$ cat src/rtl/packet_assembler.sv
// Collects WORD_WIDTH-bit words into PACKET_WORDS-word packets behind a one-deep output slot.
// A partial packet can be flushed with padding after an idle timeout.
module packet_assembler #(
    parameter int WORD_WIDTH     = 8,
    parameter int PACKET_WORDS   = 4,
    parameter int TIMEOUT_CYCLES = 0,
    parameter logic [WORD_WIDTH-1:0] PAD_WORD = '0
) (
    input  logic                                 clk,
    input  logic                                 rst,
    input  logic [WORD_WIDTH-1:0]                word,
    input  logic                                 write,
    input  logic                                 clear,
    input  logic                                 ready,
    output logic [PACKET_WORDS*WORD_WIDTH-1:0]   sys_packet,
    output logic                                 send,
    output logic [$clog2(PACKET_WORDS+1)-1:0]    length,
    output logic                                 overflow
);
    localparam int CW = $clog2(PACKET_WORDS+1);
    localparam int AW = $clog2(PACKET_WORDS);
    localparam int IW = (TIMEOUT_CYCLES > 0) ? $clog2(TIMEOUT_CYCLES+1) : 1;
    localparam logic [0:0] S_FILL   = 1'b0;
    localparam logic [0:0] S_CLOSED = 1'b1;

    logic [PACKET_WORDS-1:0][WORD_WIDTH-1:0] fbuf;
    logic [CW-1:0] fill_count;
    logic [IW-1:0] idle_cnt;
    logic [0:0]    state;
    logic [AW-1:0] widx;
    logic          slot_free, transfer, idle_tick, timeout_fire;

    always_comb begin
        slot_free    = !send || ready;
        transfer     = (state == S_CLOSED) && slot_free;
        idle_tick    = (state == S_FILL) && (fill_count != '0) && !write;
        timeout_fire = (TIMEOUT_CYCLES > 0) && idle_tick &&
                       (idle_cnt == IW'(TIMEOUT_CYCLES-1));
        widx         = fill_count[AW-1:0];
    end

    always_ff @(posedge clk) begin
        if (rst) begin
            fbuf       <= '0;
            sys_packet <= '0;
            fill_count <= '0;
            idle_cnt   <= '0;
            length     <= '0;
            send       <= 1'b0;
            overflow   <= 1'b0;
            state      <= S_FILL;
        end else begin
            overflow <= 1'b0;
            if (clear) begin
                // Data registers keep stale contents; only the bookkeeping is dropped.
                fill_count <= '0;
                idle_cnt   <= '0;
                state      <= S_FILL;
                send       <= 1'b0;
            end else begin
                if (send && ready)
                    send <= 1'b0;
                if (transfer) begin
                    sys_packet <= fbuf;
                    length     <= fill_count;
                    send       <= 1'b1;
                    fill_count <= '0;
                    idle_cnt   <= '0;
                    state      <= S_FILL;
                end else if (timeout_fire) begin
                    for (int i = 0; i < PACKET_WORDS; i++)
                        if (CW'(i) >= fill_count)
                            fbuf[i] <= PAD_WORD;
                    idle_cnt <= '0;
                    state    <= S_CLOSED;
                end else if ((state == S_FILL) && write) begin
                    fbuf[widx] <= word;
                    fill_count <= fill_count + 1'b1;
                    idle_cnt   <= '0;
                    if (fill_count == CW'(PACKET_WORDS-1))
                        state <= S_CLOSED;
                end else if (idle_tick && (TIMEOUT_CYCLES > 0)) begin
                    idle_cnt <= idle_cnt + 1'b1;
                end
                // Writes arriving while closed are lost, even on the transfer edge.
                if ((state == S_CLOSED) && write)
                    overflow <= 1'b1;
            end
        end
    end
endmodule

$ cat config.mk
export PLATFORM = asap7
export DESIGN_NAME = packet_assembler
export DESIGN_NICKNAME = d
export VERILOG_FILES = /design/src/rtl/packet_assembler.sv
export SDC_FILE = /design/constraint.sdc
export NUM_CORES = 1
export LEC_CHECK = 0
export BUFFER_PORTS_ARGS = -buffer_cell BUFx2_ASAP7_75t_R
export CORE_MARGIN = 1
export CORE_UTILIZATION = 52
export CORNER = BC
export CTS_CLUSTER_SIZE = 12
export DETAILED_ROUTE_END_ITERATION = 16
export GPL_TIMING_DRIVEN = 1
export MAX_ROUTING_LAYER = M5
export PLACE_DENSITY = 0.74
export SLEW_MARGIN = 5
export SYNTH_ARGS = -nofsm -noshare
export SYNTH_HDL_FRONTEND = slang
export SYNTH_SLANG_ARGS = --single-unit
$ cat constraint.sdc
# times in ps, capacitances in fF
create_clock -name clk -period 146 [get_ports clk]
set_clock_uncertainty 10 [all_clocks]
set_input_delay 7.3 -clock clk [delete_from_list [all_inputs] [get_ports clk]]
set_output_delay 7.3 -clock clk [all_outputs]
set_load 1 [all_outputs]
==> out/qor.txt, run 1 <==
status -> complete, but fails checks
failing checks -> negative setup slack
worst-skew pair later-pin latency -> 47 ps
Routed Antenna Nets -> 0
die footprint -> 131 um2
Core ar. -> 86.3 um2
Arrival @ worst endpoint -> 194 ps
Max H-tree Level -> 3
Longest Clk Path Bufs -> 2
crit share post-route -> 1.08
placed insts -> 452
drt via density -> 6.67
count leader, synth -> INVx1
io pins -> 50
LEAKAGE -> 41.5 nW
final max-slew violation count -> 0
largest family of logic cells by synthesized area -> compound AO/OA/AOI/OAI gates
DR pass1 iterations -> 3
pwr/cell area -> 23,600 nW/um2
sequential power share -> 0.561
Crit. Startpoint -> state
Diodes inserted -> 0
Worst IR Drop VDD -> 7600 uV
vias in the first global route -> 3,100
Storage cell area -> 21.3 um2
Synth Register Bits -> 73
die height -> 11.4 um
most frequently used flop master after synthesis -> DFFHQNx1
Layout Nets -> 452
dpl hpwl -> 629 um
Worst path max stage delay -> 45 ps
synthesized cell area -> 46.3 um2
Cell variety after synth -> 26
CP top delay family -> flip-flops
final setup vio count -> 69
Port Buf Inserts -> 49
root buffer cell -> BUFx2
fmax -> 6330 MHz
total power -> 0.00137 W
synthesized instance count -> 340
Max-Cap Viols -> 0
Clock Sinks -> 73
Total Wirelength -> 966 um
crit path cell chain -> BUFx3 -> NOR2x2 -> BUFx6f -> AO21x1 -> OA211x2
Crit Path Class -> register to register
grt total ovfl -> 0
top post-synthesis cells by area -> DFFHQNx1 46%, OA211x2 11%, AOI221x1 11%, INVx1 7.8%, AO21x1 6.8%
mean post-synth cell area -> 0.136 um2
clock slew at reported path FFs -> 27 ps
wire per inst -> 1.89 um
minimum clock period -> 158 ps
Int Power -> 0.00102 W
CTS tree -> done
TritonCTS Buffers -> 9
worst hold margin -> 3.36 ps
initial drt markers -> 92
Area growth, synth to finish -> 25.5%
final worst slack -> -11.9 ps
r2r startpoint -> state
worst-path cell with the longest stage delay -> DFFHQNx1
DRC -> 0
# fillers -> 405
post-synthesis sequential area ratio -> 0.460
Min-Delay Path Class -> primary input to register
die width -> 11.4 um
largest net degree at the start of global routing -> 25
Cell Rows -> 34
area leader, netlist -> DFFHQNx1
Worst EP required -> 182 ps
Compound-Gate Fraction of Synth Area -> 0.297
Comb pwr share -> 0.081
top-area cell type share of the netlist area -> 0.460
clock power share -> 0.357
Buf/Inv on CP -> 2
TNS Setup -> -545 ps
xor/xnor cell area share of the yosys netlist -> 0.00346
initial core utilization -> 0.537
Post-synth top cells -> 83 x INVx1, 73 x DFFHQNx1, 43 x OA211x2
first-pass GRT wire length -> 1.49 mm
final hold violations -> 0
Slew @ Worst Pin -> 64.3 ps
yosys warns -> 1
area of the multi-input gates -> 18.9 um2
adder-cell share of the synthesized area -> 0
CP Capture Type -> register
Synth Net Count -> 353
gpl congestion -> 0.624
Async SR Flop Fraction -> 0
Worst setup SP type -> register
RSZ-0062 raised after global routing -> true
GRT Total Usage -> 0.114
layout cell share with drive strength beyond 1 -> 0.439
switching part of the total -> 0.252
Final Util -> 0.674
via count -> 3,413
Psw -> 0.000346 W
final std cells w/o fill -> 512
simple-gate share of the synthesized area -> 0.0963
hold path start -> word[5]
relative slew slack -> 0.799
crit path max fanout -> 18
## layout by cell type, fill, tap and decap left out
cell type,count
BUFx6f,23
BUFx2,90
BUFx3,14
AND3x4,1
BUFx4f,2
DFFHQNx2,2
AOI221x1,24
INVx3,3
BUFx12,2
NAND2x1,1
AND2x2,1
AND2x4,1
INVx5,1
INVx6,1
AND5x2,1
OR2x6,1
AOI211x1,2
NOR2x1,8
DFFHQNx1,71
AO21x1,36
NAND2x2,4
INVx1,81
OA21x2,1
AO31x2,1
XNOR2x2,1
NOR2x2,1
OR3x1,2
AND4x1,2
OR4x1,2
INVx2,1
OR5x1,9
AND3x1,11
OA211x2,43
## path summary, 6_finish.rpt
path | to | slack [ps] | cells past startpoint
worst min-delay path | fbuf[13] | 3 | 4
worst max-delay path | sys_packet[14] | -12 | 5
worst min register to register | fbuf[19] | 31 | 1
worst max register to register | sys_packet[14] | -12 | 5
## layer usage
layer / track usage / share of wire / wire length, um
M2: 0.202 / 0.38 / 363
M3: 0.167 / 0.49 / 478
M4: 0.0255 / 0.087 / 84
M5: 0.0339 / 0.041 / 40
M6: - / 0 / 0
M7: - / 0 / 0
## state kept, by name (all words and copies together) (netlist names)
name / cells
fbuf: 32
fill_count: 3
length: 3
overflow: 1
send: 1
state: 1
sys_packet: 32
## metrics by stage
| stage | setup WS (ps) | instance area [um2] |
|---|---|---|
| detailed placement | -18.0 | 52.2 |
| global route | -14.3 | 58.1 |
| floorplan | -5.70 | 46.7 |
| finish | -11.9 | 58.1 |
| global placement | -17.5 | 52.2 |
| CTS | -9.00 | 56.8 |
## cells by family after synthesis
| kind of cell | after synthesis |
|---|---|
| AOI/OAI and AO/OA | 107 |
| xor gates and xnor gates | 1 |
| buffers and inverters | 115 |
| DFF | 73 |
| and+or+nand+nor | 44 |
## cell type report
class                   count  share of cell area
flip-flops and latches     73               0.367
multi-input cells         153               0.326
repair buffers            118               0.181
inverters                  84              0.0652
well taps                  68              0.0341
clock buffers              13              0.0226
clock inverters             3             0.00427
## tightest hold or removal path: stages
cell and delay, ps:
BUFx2 10, BUFx2 13, OR5x1 13, OA211x2 16
## power groups by stage
| stage | clock network (W) | logic (W) | registers (W) |
|---|---|---|---|
| finish | 0.000489 | 0.000111 | 0.000769 |
| global route | 0.000512 | 0.000115 | 0.000769 |
| CTS | 0.000488 | 0.000104 | 0.000768 |
| detailed placement | 0 | 0.0000860 | 0.000799 |
| global placement | 0 | 0.0000852 | 0.000799 |
| floorplan | 0 | 0.0000639 | 0.000798 |
## timing repair
item                                   4_1_cts  5_1_grt
pin swaps                                    8        9
gates resized for setup                     15       12
setup endpoints to repair                   65       71
hold buffers                                30        1
setup buffers                                4        6
cloned                                       1        2
endpoints found under the hold margin       38        1
No activity file was read; power rests on OpenSTA's default activity.
==> run 2: changes to the inputs <==
CORE_MARGIN = unset   (was 1)
MAX_ROUTING_LAYER = unset   (was M5)
==> run 2 against run 1 <==
The flow still finishes with violations (negative setup slack). Register-to-register slack is essentially flat. Power is essentially flat. Final area shrank 1.0%. First-iteration DRC count shrank 27%. Global-route usage shrank 2.7 points. Fmax grew 0.59%. Critical endpoint is now sys_packet[5]. Largest cell class unchanged. Largest power group unchanged.
==> out/qor.txt, run 2 (synthesis results as in run 1) <==
final setup vio count -> 70 (was 69)
Clock Sinks -> 73 (unchanged)
commonest non-fill, non-tap cell in the layout -> BUFx2 (unchanged)
R2R cell count -> 5 (unchanged)
pwr/cell area -> 23,800 nW/um2 (was 23,600 nW/um2)
GRT Total Usage -> 0.0871 (was 0.114)
RSZ-0062 raised after global routing -> true (unchanged)
Longest Clk Path Bufs -> 2 (unchanged)
status -> complete, but fails checks (unchanged)
Port Buf Inserts -> 49 (unchanged)
Worst setup SP type -> register (unchanged)
# fillers -> 421 (was 405)
Worst IR Drop VDD -> 6940 uV (was 7600 uV)
final std cells w/o fill -> 509 (was 512)
Layout Nets -> 449 (was 452)
r2r setup slk -> -11 ps (was -12 ps)
root buffer cell -> BUFx2 (unchanged)
Worst EP required -> 175 ps (was 182 ps)
crit path max fanout -> 8 (was 18)
initial drt markers -> 67 (was 92)
Crit Path Class -> register to register (unchanged)
Arrival @ worst endpoint -> 186 ps (was 194 ps)
Diodes inserted -> 0 (unchanged)
failing checks -> negative setup slack (unchanged)
wire per inst -> 1.86 um (was 1.89 um)
Core ar. -> 86.3 um2 (unchanged)
CTS tree -> done (unchanged)
grt total ovfl -> 0 (unchanged)
final max-slew violation count -> 0 (unchanged)
worst-skew pair later-pin latency -> 48 ps (was 47 ps)
DRC -> 0 (unchanged)
fmax -> 6370 MHz (was 6330 MHz)
CP Capture Type -> register (unchanged)
minimum clock period -> 157 ps (was 158 ps)
Total Wirelength -> 947 um (was 966 um)
final worst slack -> -10.9 ps (was -11.9 ps)
die footprint -> 131 um2 (unchanged)
TritonCTS Buffers -> 9 (unchanged)
most frequent cells in the layout -> 91 x BUFx2, 81 x INVx1, 71 x DFFHQNx1 (was 90 x BUFx2, 81 x INVx1, 71 x DFFHQNx1)
placed insts -> 452 (unchanged)
layout cell share with drive strength beyond 1 -> 0.433 (was 0.439)
largest net degree at the start of global routing -> 25 (unchanged)
worst hold stages -> 4 (unchanged)
dpl hpwl -> 633 um (was 629 um)
LEAKAGE -> 40.5 nW (was 41.5 nW)
Min-Delay Path Class -> primary input to register (unchanged)
crit share post-route -> 1.07 (was 1.08)
Cell Rows -> 34 (unchanged)
drt via density -> 6.71 (was 6.67)
via count -> 3,416 (was 3,413)
worst hold margin -> 2.26 ps (was 3.36 ps)
DR pass1 iterations -> 4 (was 3)
io pins -> 50 (unchanged)
relative slew slack -> 0.783 (was 0.799)
Area growth, synth to finish -> 24.2% (was 25.5%)
initial core utilization -> 0.537 (unchanged)
final hold violations -> 0 (unchanged)
gpl congestion -> 0.565 (was 0.624)
die height -> 11.4 um (unchanged)
first-pass GRT wire length -> 1.48 mm (was 1.49 mm)
Largest regs -> fbuf x32, sys_packet x32 (unchanged)
Routed Antenna Nets -> 0 (unchanged)
clock slew at reported path FFs -> 27 ps (about the same)
Max H-tree Level -> 3 (unchanged)
die width -> 11.4 um (unchanged)
vias in the first global route -> 3,165 (was 3,100)
Max-Cap Viols -> 0 (unchanged)
Slew @ Worst Pin -> 69.4 ps (was 64.3 ps)
-- run 2: cell types whose count changed in the layout (fill, tap and decap cells not counted), sizes merged --
cell | previous run | this run
BUF | 131 | 129
NAND2 | 5 | 4
-- run 2: per-stage QoR --
stage / worst slack (ps) / setup TNS, ps / area [um2] / total power [W] / utilization
floorplan: -5.70 / -219 / 46.7 / 0.000862 / -
global placement: -17.5 / -424 / 52.2 / 0.000884 / 0.605
detailed placement: -19.4 / -520 / 52.2 / 0.000885 / 0.605
CTS: -8.88 / -452 / 56.7 / 0.00136 / 0.657
global route: -14.5 / -729 / 57.5 / 0.00139 / 0.667
finish: -10.9 / -553 / 57.5 / 0.00137 / 0.667
-- run 2: per-layer routing --
layer  routed length [um]  share of wire  global-route usage  vias up
M1                      -              -                   -     1353
M6                      0              0                   0        0
M2                    352           0.37               0.188     1795
M7                      0              0                   0        -
M5                     35          0.037              0.0345        0
M3                    468           0.49               0.173      221
M4                     90          0.095              0.0298       47
-- run 2: layout make-up --
cell class / instances / area (um2) / area share
Clock buffer: 13 / 1.31 / 0.0228
Clock inverter: 3 / 0.248 / 0.00431
Inverter: 84 / 3.82 / 0.0664
Multi-Input combinational cell: 152 / 18.7 / 0.325
Sequential cell: 73 / 21.3 / 0.371
Tap cell: 68 / 1.98 / 0.0345
Timing Repair Buffer: 116 / 10.2 / 0.177
-- run 2: path summary, 6_finish.rpt --
path                 start             to
hold / removal     word[5]       fbuf[13]
hold reg to reg   fbuf[24]       fbuf[24]
setup / recovery     state  sys_packet[5]
setup reg to reg     state  sys_packet[5]
-- run 2: critical path, stage by stage (launching register included) --
cell and delay, ps:
DFFHQNx1 46, BUFx3 18, NOR2x2 14, NAND2x2 20, BUFx6f 19, OA211x2 20
-- run 2: report_power, final --
part           total, W  switching [W]  leakage [nW]  internal (W)
Combinational  0.000110      0.0000608          27.2     0.0000491
Sequential     0.000769     0.00000728          12.1      0.000762
Clock          0.000491       0.000278          1.16      0.000213
Total           0.00137       0.000347          40.5       0.00102
-- run 2: repair_timing --
action                                  in CTS  in global routing
gates cloned                                 1                  2
pin swaps                                    5                  6
resized for setup                           11                 12
endpoints found under the setup margin      69                 71
setup buffers                                3                  4
hold endpoints to repair                    38                  0
hold buffers                                31                  0
